<file path="config.mk">
export PLATFORM = ihp-sg13g2
export DESIGN_NAME = fifo_rd_drain_flat
export DESIGN_NICKNAME = d
export VERILOG_FILES = /design/src/rtl/fifo_pkg.sv /design/src/rtl/fifo_rd_drain_if.sv /design/src/rtl/sync_w2r.sv /design/src/rtl/fifo_rd_drain.sv /design/src/flat_wrapper.sv
export SDC_FILE = /design/constraint.sdc
export NUM_CORES = 1
export LEC_CHECK = 0
export ABC_AREA = 0
export BUFFER_PORTS_ARGS = -buffer_cell sg13g2_buf_2
export CAP_MARGIN = 30
export CELL_PAD_IN_SITES_DETAIL_PLACEMENT = 1
export CELL_PAD_IN_SITES_GLOBAL_PLACEMENT = 2
export CORE_MARGIN = 22
export CORE_UTILIZATION = 37
export CTS_CLUSTER_DIAMETER = 50
export DETAILED_ROUTE_END_ITERATION = 8
export PLACE_DENSITY = 0.85
export SYNTH_ARGS = -nofsm -noshare
export SYNTH_HDL_FRONTEND = slang
export SYNTH_SLANG_ARGS = --single-unit
</file>
<file path="constraint.sdc">
create_clock -name rclk -period 1.5 [get_ports rclk]
set_input_delay 0.3 -clock rclk [delete_from_list [all_inputs] [get_ports rclk]]
set_output_delay 0.3 -clock rclk [all_outputs]
set_load 0.1 [all_outputs]
</file>
<file path="src/rtl/fifo_pkg.sv">
// Shared async-FIFO definitions: default sizes and Gray/binary pointer
// conversions used by both the read-side drain and the write-side full logic.
package fifo_pkg;

    localparam int ADDR_WIDTH_DEF = 3;
    localparam int DATA_WIDTH_DEF = 8;

    // Prefetch buffer occupancy, 0..2
    typedef logic [1:0] occ_t;

    // Gray to binary over a zero-extended 32-bit vector; callers truncate
    function automatic logic [31:0] gray2bin(input logic [31:0] g);
        logic [31:0] b;
        for (int i = 0; i < 32; i++) begin
            b[i] = ^(g >> i);
        end
        return b;
    endfunction

    // Binary to Gray over a zero-extended 32-bit vector; callers truncate
    function automatic logic [31:0] bin2gray(input logic [31:0] b);
        return b ^ (b >> 1);
    endfunction

endpackage

</file>
<file path="src/rtl/fifo_rd_drain_if.sv">
// Output word stream of the read-side drain.
// Handshake: a word moves on a rclk edge where dout_valid and dout_ready are
// both 1; once dout_valid is 1 it and dout stay stable until that transfer,
// and dout_valid never depends combinationally on dout_ready.
interface fifo_rd_drain_if #(
    parameter int DATA_WIDTH = 8
);
    logic [DATA_WIDTH-1:0] dout;
    logic                  dout_valid;
    logic                  dout_ready;

    modport master (output dout, output dout_valid, input dout_ready);
    modport slave  (input dout, input dout_valid, output dout_ready);
endinterface

</file>
<file path="src/rtl/sync_w2r.sv">
// Multi-flop synchronizer carrying the Gray write pointer into rclk.
// Only a plain flop chain: Gray coding guarantees at most one bit changes.
module sync_w2r #(
    parameter int WIDTH  = 4,
    parameter int STAGES = 2
) (
    input  logic             rclk,
    input  logic             rst_n,
    input  logic [WIDTH-1:0] d,
    output logic [WIDTH-1:0] q
);

    logic [WIDTH-1:0] stage [STAGES];

    // Shift the pointer through the flop chain, clearing it on reset
    always_ff @(posedge rclk or negedge rst_n) begin
        if (!rst_n) begin
            for (int i = 0; i < STAGES; i++) begin
                stage[i] <= '0;
            end
        end else begin
            stage[0] <= d;
            for (int i = 1; i < STAGES; i++) begin
                stage[i] <= stage[i-1];
            end
        end
    end

    assign q = stage[STAGES-1];

endmodule

</file>
<file path="src/rtl/fifo_rd_drain.sv">
// Read-domain drain of the async FIFO: synchronizes the write pointer,
// reports the registered fill level, and pops memory words into a 2-entry
// prefetch buffer that feeds a valid/ready output stream.
module fifo_rd_drain
    import fifo_pkg::*;
#(
    parameter int ADDR_WIDTH  = ADDR_WIDTH_DEF,
    parameter int DATA_WIDTH  = DATA_WIDTH_DEF,
    parameter int SYNC_STAGES = 2,
    parameter int AE_THRESH   = 1
) (
    input  logic                  rclk,
    input  logic                  rst_n,
    input  logic [ADDR_WIDTH:0]   wptr,
    output logic [ADDR_WIDTH:0]   wptr_sync,
    input  logic [ADDR_WIDTH:0]   rptr,
    input  logic                  empty,
    output logic                  rinc,
    input  logic [DATA_WIDTH-1:0] rdata,
    fifo_rd_drain_if.master       stream,
    output logic [ADDR_WIDTH:0]   rd_level,
    output logic                  almost_empty
);

    localparam int PW = ADDR_WIDTH + 1;

    logic [DATA_WIDTH-1:0] mem [2];
    logic                  head;
    logic                  tail;
    occ_t                  occ;
    occ_t                  occ_next;
    logic                  push;
    logic                  pop;
    logic [PW-1:0]         wbin;
    logic [PW-1:0]         rbin;
    logic [PW-1:0]         level_next;

    sync_w2r #(
        .WIDTH  (PW),
        .STAGES (SYNC_STAGES)
    ) u_sync_w2r (
        .rclk  (rclk),
        .rst_n (rst_n),
        .d     (wptr),
        .q     (wptr_sync)
    );

    // Pop only while the buffer has room; dout_ready is deliberately not used
    // here so the pop request never waits on the downstream consumer.
    assign rinc = ~empty & (occ < 2'd2);
    assign push = rinc;
    assign pop  = stream.dout_valid & stream.dout_ready;

    assign stream.dout       = mem[head];
    assign stream.dout_valid = (occ != 2'd0);

    // Next occupancy from the push/pop combination
    always_comb begin
        occ_next = occ;
        case ({push, pop})
            2'b10:   occ_next = occ + 2'd1;
            2'b01:   occ_next = occ - 2'd1;
            default: occ_next = occ;
        endcase
    end

    // Prefetch buffer: capture rdata at the tail, retire from the head
    always_ff @(posedge rclk or negedge rst_n) begin
        if (!rst_n) begin
            mem[0] <= '0;
            mem[1] <= '0;
            head   <= 1'b0;
            tail   <= 1'b0;
            occ    <= 2'd0;
        end else begin
            if (push) begin
                mem[tail] <= rdata;
                tail      <= ~tail;
            end
            if (pop) begin
                head <= ~head;
            end
            occ <= occ_next;
        end
    end

    // Pointer difference modulo 2**PW covers wrap of either pointer
    always_comb begin
        wbin       = PW'(gray2bin(32'(wptr_sync)));
        rbin       = PW'(gray2bin(32'(rptr)));
        level_next = wbin - rbin;
    end

    // Registered level and almost-empty flag, updated together
    always_ff @(posedge rclk or negedge rst_n) begin
        if (!rst_n) begin
            rd_level     <= '0;
            almost_empty <= 1'b1;
        end else begin
            rd_level     <= level_next;
            almost_empty <= (level_next <= PW'(AE_THRESH));
        end
    end

endmodule

</file>
<file path="src/flat_wrapper.sv">
// flat-port wrapper written by rule: the top's interface ports become plain ports
module fifo_rd_drain_flat import fifo_pkg::*;
#(
    parameter int ADDR_WIDTH  = ADDR_WIDTH_DEF,
    parameter int DATA_WIDTH  = DATA_WIDTH_DEF,
    parameter int SYNC_STAGES = 2,
    parameter int AE_THRESH   = 1
)
  (rclk, rst_n, wptr, wptr_sync, rptr, empty, rinc, rdata, rd_level, almost_empty, stream_dout, stream_dout_valid, stream_dout_ready);
  fifo_rd_drain_if #(.DATA_WIDTH(DATA_WIDTH)) stream_i ();
  input  logic rclk;
  input  logic rst_n;
  input  logic [ADDR_WIDTH:0] wptr;
  output logic [ADDR_WIDTH:0] wptr_sync;
  input  logic [ADDR_WIDTH:0] rptr;
  input  logic empty;
  output logic rinc;
  input  logic [DATA_WIDTH-1:0] rdata;
  output logic [ADDR_WIDTH:0] rd_level;
  output logic almost_empty;
  output wire logic [$bits(stream_i.dout)-1:0] stream_dout;
  output wire logic [$bits(stream_i.dout_valid)-1:0] stream_dout_valid;
  input wire logic [$bits(stream_i.dout_ready)-1:0] stream_dout_ready;
  assign stream_dout = stream_i.dout;
  assign stream_dout_valid = stream_i.dout_valid;
  assign stream_i.dout_ready = stream_dout_ready;
  fifo_rd_drain #(.ADDR_WIDTH(ADDR_WIDTH), .DATA_WIDTH(DATA_WIDTH), .SYNC_STAGES(SYNC_STAGES), .AE_THRESH(AE_THRESH)) u_core (.rclk(rclk), .rst_n(rst_n), .wptr(wptr), .wptr_sync(wptr_sync), .rptr(rptr), .empty(empty), .rinc(rinc), .rdata(rdata), .stream(stream_i), .rd_level(rd_level), .almost_empty(almost_empty));
endmodule
</file>
==> results of run 1 <==
## synth_stat cells
master	number
and2_1	1
o21ai_1	6
nand2b_1	2
inv_1	6
nor3_1	3
a21o_1	3
mux2_1	26
mux2_2	1
xnor2_1	9
a21oi_1	2
nand4_1	3
dfrbpq_1	33
a21oi_2	1
or2_1	1
a21o_2	1
nor2b_1	1
nand3_1	2
xor2_1	3
or4_1	1
and4_1	1
nor2_1	2
nand2_1	6
buf_1	5
## worst max-delay path by stage
stage / depth (start not counted) / to / start
finish: 7 / u_core.almost_empty$_DFF_PN1_ / u_core.u_sync_w2r.q[3]$_DFF_PN0_
global route: 7 / u_core.almost_empty$_DFF_PN1_ / u_core.u_sync_w2r.q[3]$_DFF_PN0_
CTS: 6 / u_core.rd_level[3]$_DFF_PN0_ / u_core.u_sync_w2r.q[3]$_DFF_PN0_
detailed placement: 7 / u_core.rd_level[3]$_DFF_PN0_ / rptr[2]
global placement: 7 / u_core.rd_level[3]$_DFF_PN0_ / rptr[2]
floorplan: 3 / u_core.mem[0]$_DFFE_PN0P_ / empty
## report_power, final
group          internal [W]  switching [W]
Clock              0.000234       0.000213
Combinational      0.000476        0.00105
Sequential          0.00160       0.000119
Total               0.00231        0.00138
## layout by cell type, fill, tap and decap left out, drive strengths merged
master	instances
or4	1
buf	59
inv	13
nor2b	1
nor3	3
nand2b	2
and2	1
a21oi	3
nand3	2
a21o	4
mux2	27
nand4	3
and4	1
o21ai	6
xnor2	9
nor2	2
dfrbpq	33
or2	1
nand2	6
xor2	3
## critical path: cells and delay by family (launching register included)
kind	cells	cell delay, ps
compound gates	3	420
xor+xnor	2	330
flops	1	270
buf+inv	1	120
simple gates	1	100
## metrics by stage
stage / utilization (%) / worst slack (ps)
2_1_floorplan: - / 172
3_3_place_gp: 43.6 / 107
3_5_place_dp: 43.6 / 1.09
4_1_cts: 46.0 / 62.0
5_1_grt: 46.3 / 6.96
6_report: 46.3 / 133
## routing by layer
layer | vias up | wire (um)
Metal5 | - | 0
Metal4 | 0 | 105
Metal3 | 16 | 1960
Metal2 | 459 | 3230
Metal1 | 554 | -
## registers in the layout (all words and copies together) (netlist names)
signal	flops
u_core.almost_empty	1
u_core.rd_level	4
u_core.u_sync_w2r.stage	4
u_core.occ	2
u_core.mem	16
u_core.head	1
u_core.tail	1
u_core.u_sync_w2r.q	4
## area by class of cell
class | count | area, um2 | share of cell area, %
clock buffers | 9 | 131 | 3.99
flip-flops and latches | 33 | 1620 | 49.4
repair buffers | 50 | 434 | 13.3
inverters | 6 | 32.7 | 0.998
clock inverters | 7 | 38.1 | 1.16
multi-input cells | 75 | 1020 | 31.2
## cell families (layout without fill, tap and decap cells)
family	after synthesis	after routing
AOI/OAI and AO/OA	13	13
xor gates and xnor gates	12	12
buffers and inverters	11	72
DFF	33	33
muxes	27	27
and+or+nand+nor	23	23
## what timing repair did
item,4_1_cts,5_1_grt
resized for setup,0,0
setup endpoints to repair,0,2
setup buffers,0,3
==> impl_metrics.ini, run 1 <==
[run_status]
outcome = complete, no violations

[floorplanning]
coreArea_mm2 = 0.00707
row_count = 22
dieArea_mm2 = 0.0168
io_pins = 39
die_y_um = 129
dieWidth_um = 129
taps = 0
initial_utilization_pct = 38.2

[worst_setup_path]
crit_slowest_cell = dfrbpq_1
r2r_end = u_core.almost_empty$_DFF_PN1_
path_cells = xnor2_1 > xnor2_1 > buf_2 > a21oi_2 > o21ai_1 > a21o_1 > nand4_1
cp_common_cell = xnor2_1
start_kind = register
end_kind = register
crit_required_ps = 1590
worstPathMaxFanout = 8
reg2reg_depth = 7
r2r-start = u_core.u_sync_w2r.q[3]$_DFF_PN0_
critPathKind = register to register
max_stage_delay_ps = 270
regToRegSetupSlack_ps = 130
crit_arrival_ps = 1450

[placement]
dp.cells = 161
gp_congestion = 0.493
dp_hpwl_mm = 4.22
io_buffers = 38
dpl_cell_area_mm2 = 0.00308

[sta]
skew_ps = 5.34
fin_crit_ps = 1370
worstMarginPinSlew_ps = 351
relSlewSlack_pct = 86.0
whs_ps = 174
setup-tns-final_ps = 0
rsz0062_at_grt = false
drv_fanout = 0
setup_viol = 0
slew_viol_final = 0
finalHoldViolations = 0
period_share_pct = 91.1
timing.fmax_ghz = 0.731

[global_route]
antenna_found_initial = 0
grt_pass1_wl_mm = 7.97
grtUsagemetal4_pct = 0
grt_pass1_vias = 1130
gr-usage-metal3_pct = 6.11
top_usage_layer = Metal2
grt_util_metal2_pct = 13.2
grt_start_max_net_pins = 9
track_usage_pct = 4.61
overflow = 0

[drt]
via_count = 1029
drtAntennaViolNets = 0
wl_per_cell_um = 29.4
drt_iter0_drc = 31
drc = 0
dr.pass1.iters = 4
wl_mm = 5.30
via_per_inst = 5.72

[yosys]
synthSimpleGateAreaFrac_pct = 7.79
synth_compound_area_share_pct = 5.17
synth_mux_area_share_pct = 18.2
synth_area_mm2 = 0.00270
ys_warn_count = 1
synth_comb_area_leader = multiplexers
synth-seq-area-share_pct = 59.8
syn-instance-count = 119
ys_top_cells_by_area = dfrbpq_1 60%, mux2_1 17%, xnor2_1 4.8%
netlist.area_leader.share_pct = 59.8
postSynthAreaPerCell_um2 = 22.7
synth_top_cell_by_area = dfrbpq_1
synth-xor-area-share_pct = 6.45
yosysUniqueCellTypes = 23
yosys_register_bits = 33
syn_nets = 139

[finish]
area_growth_pct = 21.1
drive_gt1_share_pct = 28.9
num-fill-cells = 489
diodes = 0
nets = 195
stdcell_area_mm2 = 0.00327
final_cells = 180

[cts]
clk_latency_ps = 210
cts_sinks = 33
clockBufferDepth = 2
numCtsBuffers = 9
cts-htree-levels = 3
clk_pin_slew_worst_paths_ps = 40
root_buffer = buf_4
ctsHoldBuffers = 0
cts_tree = built

[power_and_ir_drop]
power_leakage_nw = 237
irDropWorstVdd_v = 0.00956
finalPower_w = 0.00370
p_per_area_mw_per_mm2 = 1130

[min_path]
hp-start = wptr[1]
min_to = u_core.u_sync_w2r.stage[5]$_DFF_PN0_
min_path_cells = 1
hold_class = input port to register

[job]
cap_violations = 0
No activity file was read; power rests on OpenSTA's default activity.
==> run 2, diff against run 1 <==
--- a/config.mk
+++ b/config.mk
@@ -14,7 +14,10 @@
 export CORE_UTILIZATION = 37
 export CTS_CLUSTER_DIAMETER = 50
 export DETAILED_ROUTE_END_ITERATION = 8
+export GPL_TIMING_DRIVEN = 0
+export HOLD_SLACK_MARGIN = 0.06
 export PLACE_DENSITY = 0.85
+export REMOVE_ABC_BUFFERS = 1
 export SYNTH_ARGS = -nofsm -noshare
 export SYNTH_HDL_FRONTEND = slang
 export SYNTH_SLANG_ARGS = --single-unit
==> impl_metrics.ini, run 2 (synthesis results as in run 1) <==
[sta]
skew_ps = 3.95
rsz0062_at_grt = false
layout_setup_ws_ps = 122
period_share_pct = 91.9
drv_fanout = 0
fin_crit_ps = 1380
setup_viol = 0
slew_viol_final = 0
finalHoldViolations = 0
timing.fmax_ghz = 0.726
setup-tns-final_ps = 0
worstMarginPinSlew_ps = 777
relSlewSlack_pct = 69.0

[worst_setup_path]
reg2reg_depth = 6
crit_required_ps = 1200
worstPathMaxFanout = 8
cp-startpoint = u_core.head$_DFFE_PN0P_
r2r-start = u_core.u_sync_w2r.q[3]$_DFF_PN0_
r2r_end = u_core.almost_empty$_DFF_PN1_
regToRegSetupSlack_ps = 150
end_kind = output pin
endpoint = stream_dout[7]
crit_arrival_ps = 1080
start_kind = register
critPathKind = register to output pin

[global_route]
grt_start_max_net_pins = 9
grt_pass1_vias = 1147
overflow = 0
track_usage_pct = 4.41
antenna_found_initial = 0
grt_pass1_wl_mm = 7.55

[cts]
root_buffer = buf_4
clk_pin_slew_worst_paths_ps = 40
post-cts-setup-buffers = 0
cts-resized-gates = 0
clk_latency_ps = 220
cts_tree = built
cts-htree-levels = 3
cts_sinks = 33
numCtsBuffers = 9
clockBufferDepth = 2
ctsHoldBuffers = 0

[finish]
diodes = 0
drive_gt1_share_pct = 28.7
stdcell_area_mm2 = 0.00322
area_growth_pct = 19.3
num-fill-cells = 474
final_cell_mix = 38 x buf_2, 33 x dfrbpq_1, 26 x mux2_1
nets = 189
largest_register = u_core.mem
final_common_cell = buf_2
largest_reg_flops = 16

[floorplanning]
dieWidth_um = 129
row_count = 22
initial_utilization_pct = 38.2
taps = 0
dieArea_mm2 = 0.0168
die_y_um = 129
coreArea_mm2 = 0.00707
io_pins = 39

[placement]
pre_cts_ws_ps = -61.6
dpl_cell_area_mm2 = 0.00305
gp_congestion = 0.486
io_buffers = 38
dp_hpwl_mm = 3.77

[min_path]
hold_class = input port to register

[drt]
dr.pass1.iters = 4
wl_per_cell_um = 28.8
drtAntennaViolNets = 0
wl_metal2_mm = 3.02
wl_metal4_um = 87
via_count = 1009
via_per_inst = 5.80
wl_mm = 5.01
drc = 0
route.metal3.wl_mm = 1.91
drt_iter0_drc = 43

[power_and_ir_drop]
power_leakage_nw = 243
finalPower_w = 0.00367
irDropWorstVdd_v = 0.00723
p_sw_share_pct = 37.2
intPower_w = 0.00231
p_sw_w = 0.00137
power_frac_comb_pct = 40.9
p_per_area_mw_per_mm2 = 1140
p_clk_share_pct = 12.3
seqPwrFrac_pct = 46.8

[run_status]
outcome = complete, no violations

[job]
cap_violations = 0
## run 2: layer usage
metal   global-route usage, %  part of all wire [%]
Metal2                   12.5                    60
Metal3                   5.74                    38
Metal5                      0                     0
Metal4                  0.319                   1.7
## run 2: worst max-delay path: stages (launching register included)
cell	delay, ps
dfrbpq_1	200
buf_1	230
mux2_1	230
buf_2	200
## run 2: power groups by stage
stage                     Clock (W)  Sequential, W  Combinational [W]
after global placement            0        0.00174            0.00146
after global routing       0.000508        0.00174            0.00157
after floorplan                   0        0.00184            0.00109
final                      0.000453        0.00172            0.00150
after CTS                  0.000471        0.00172            0.00153
after detailed placement          0        0.00173            0.00152
## run 2: per-stage QoR
step                      cells  utilization (%)  hold WS [ps]
after detailed placement    158             43.2           186
after global routing        174             45.6           135
after CTS                   174             45.6           153
final                       174             45.6           162
after global placement      152             42.6           185
after floorplan             114                -           184
## run 2: worst min-delay path by stage
stage	from	slack, ps	to	cells past startpoint
floorplan	u_core.u_sync_w2r.stage[4]$_DFF_PN0_	180	u_core.u_sync_w2r.q[0]$_DFF_PN0_	0
global placement	u_core.u_sync_w2r.stage[4]$_DFF_PN0_	190	u_core.u_sync_w2r.q[0]$_DFF_PN0_	0
detailed placement	u_core.u_sync_w2r.stage[7]$_DFF_PN0_	190	u_core.u_sync_w2r.q[3]$_DFF_PN0_	0
CTS	wptr[1]	150	u_core.u_sync_w2r.stage[5]$_DFF_PN0_	1
global route	wptr[0]	130	u_core.u_sync_w2r.stage[4]$_DFF_PN0_	1
finish	wptr[1]	160	u_core.u_sync_w2r.stage[5]$_DFF_PN0_	1
## run 2: final cells by class
class	count	area (um2)	share of cell area, %
clock buffer	9	131	4.05
multi-input combinational	75	1020	31.5
sequential	33	1620	50.2
timing repair buffer	44	388	12.0
inverter	6	32.7	1.01
clock inverter	7	38.1	1.18
==> run 3, diff against run 2 <==
--- a/config.mk
+++ b/config.mk
@@ -6,17 +6,17 @@
 export NUM_CORES = 1
 export LEC_CHECK = 0
 export ABC_AREA = 0
-export BUFFER_PORTS_ARGS = -buffer_cell sg13g2_buf_2
+export BUFFER_PORTS_ARGS = -buffer_cell sg13g2_buf_4
 export CAP_MARGIN = 30
 export CELL_PAD_IN_SITES_DETAIL_PLACEMENT = 1
 export CELL_PAD_IN_SITES_GLOBAL_PLACEMENT = 2
 export CORE_MARGIN = 22
-export CORE_UTILIZATION = 37
+export CORE_UTILIZATION = 36
 export CTS_CLUSTER_DIAMETER = 50
 export DETAILED_ROUTE_END_ITERATION = 8
 export GPL_TIMING_DRIVEN = 0
 export HOLD_SLACK_MARGIN = 0.06
-export PLACE_DENSITY = 0.85
+export PLACE_DENSITY = 0.83
 export REMOVE_ABC_BUFFERS = 1
 export SYNTH_ARGS = -nofsm -noshare
 export SYNTH_HDL_FRONTEND = slang
==> impl_metrics.ini, run 3 (synthesis results as in run 1) <==
[run_status]
outcome = complete, no violations

[drt]
via_per_inst = 5.53
wl_per_cell_um = 28.0
via_count = 967
dr.pass1.iters = 4
wl_mm = 4.91
drt_iter0_drc = 29
drc = 0
drtAntennaViolNets = 0

[floorplanning]
die_y_um = 131
initial_utilization_pct = 37.6
dieWidth_um = 131
taps = 0
dieArea_mm2 = 0.0171
coreArea_mm2 = 0.00719
io_pins = 39
row_count = 22

[finish]
final_cell_mix = 47 x buf_4, 33 x dfrbpq_1, 26 x mux2_1
final_common_cell = buf_4
diodes = 0
largest_register = u_core.mem
nets = 190
area_growth_pct = 27.2
stdcell_area_mm2 = 0.00344
drive_gt1_share_pct = 28.6
largest_reg_flops = 16

[worst_setup_path]
worstPathMaxFanout = 8
end_kind = register
regToRegSetupSlack_ps = 170
start_kind = register
cp-startpoint = u_core.u_sync_w2r.q[3]$_DFF_PN0_
endpoint = u_core.rd_level[3]$_DFF_PN0_
r2r-start = u_core.u_sync_w2r.q[3]$_DFF_PN0_
crit_arrival_ps = 1420
path_cells = xnor2_1 > xnor2_1 > a21o_2 > a21oi_1 > o21ai_1 > nand4_1
crit_buf_inv = 0
critPathTopFamily = XOR/XNOR gates
cp_common_cell = xnor2_1
cp.depth = 6
crit_slowest_cell = dfrbpq_1
r2r_end = u_core.rd_level[3]$_DFF_PN0_
reg2reg_depth = 6
max_stage_delay_ps = 270
critPathKind = register to register
crit_required_ps = 1590

[placement]
dpl_cell_area_mm2 = 0.00327
io_buffers = 38
dp_hpwl_mm = 3.84
pre_cts_ws_ps = -52.0
gp_congestion = 0.484

[cts]
cts_sinks = 33
clockBufferDepth = 2
cts-resized-gates = 0
cts-htree-levels = 3
post-cts-setup-buffers = 0
numCtsBuffers = 9
ctsHoldBuffers = 0
clk_latency_ps = 220
root_buffer = buf_4
clk_pin_slew_worst_paths_ps = 40
cts_tree = built

[sta]
period_share_pct = 88.6
slew_viol_final = 0
fin_crit_ps = 1330
drv_fanout = 0
timing.fmax_ghz = 0.753
rsz0062_at_grt = false
finalHoldViolations = 0
skew_ps = 2.94
setup_viol = 0
layout_setup_ws_ps = 172
worstMarginPinSlew_ps = 793
relSlewSlack_pct = 68.4

[global_route]
grt_start_max_net_pins = 9
antenna_found_initial = 0
grt_pass1_wl_mm = 7.45
grt_pass1_vias = 1063
track_usage_pct = 4.19
overflow = 0

[min_path]
hold_class = input port to register

[power_and_ir_drop]
p_per_area_mw_per_mm2 = 1100
power_leakage_nw = 244
irDropWorstVdd_v = 0.0137

[job]
cap_violations = 0
==> run 3: changes by cell type in the layout (fill, tap and decap cells not counted), sizes merged <==
cell  before  now
buf       53   54
==> run 3: worst min-delay path by stage <==
| stage | start | end | slack [ps] | cells past startpoint |
|---|---|---|---|---|
| final | wptr[1] | u_core.u_sync_w2r.stage[5]$_DFF_PN0_ | 160 | 1 |
| after global routing | wptr[0] | u_core.u_sync_w2r.stage[4]$_DFF_PN0_ | 130 | 1 |
| after CTS | wptr[1] | u_core.u_sync_w2r.stage[5]$_DFF_PN0_ | 150 | 1 |
| after detailed placement | u_core.u_sync_w2r.stage[6]$_DFF_PN0_ | u_core.u_sync_w2r.q[2]$_DFF_PN0_ | 190 | 0 |
| after global placement | u_core.u_sync_w2r.stage[4]$_DFF_PN0_ | u_core.u_sync_w2r.q[0]$_DFF_PN0_ | 180 | 0 |
| after floorplan | u_core.u_sync_w2r.stage[4]$_DFF_PN0_ | u_core.u_sync_w2r.q[0]$_DFF_PN0_ | 180 | 0 |
==> run 3: power by group <==
part | internal, W | switching, W
logic | 0.000583 | 0.00104
registers | 0.00160 | 0.000112
clock network | 0.000233 | 0.000211
total | 0.00242 | 0.00136
==> run 3: area by class of cell <==
type | count | area (um2)
clock buffers | 9 | 131
clock inverters | 7 | 38.1
fillers | 464 | 3750
inverters | 6 | 32.7
multi-input cells | 75 | 1020
flip-flops and latches | 33 | 1620
repair buffers | 45 | 602
==> run 3: per-layer routing <==
metal / routed length [um] / GRT usage [%] / part of all wire, %
Metal5: 0 / 0 / 0
Metal4: 22 / 0 / 0.45
Metal3: 1900 / 5.92 / 39
Metal2: 2980 / 11.5 / 61
==> run 3: worst register-to-register path, stage delays in order, from the launching register on <==
cell	delay (ps)
dfrbpq_1	270
xnor2_1	170
xnor2_1	240
a21o_2	160
a21oi_1	110
o21ai_1	140
nand4_1	120
==> run 3: stage by stage <==
stage	hold WS [ps]	setup TNS (ps)	power (W)	util [%]	instances
2_1_floorplan	184	-2320	0.00293	-	114
3_3_place_gp	185	0	0.00333	44.8	152
3_5_place_dp	186	-90.9	0.00337	45.5	159
4_1_cts	150	0	0.00383	47.8	175
5_1_grt	130	0	0.00393	47.8	175
6_report	164	0	0.00378	47.8	175
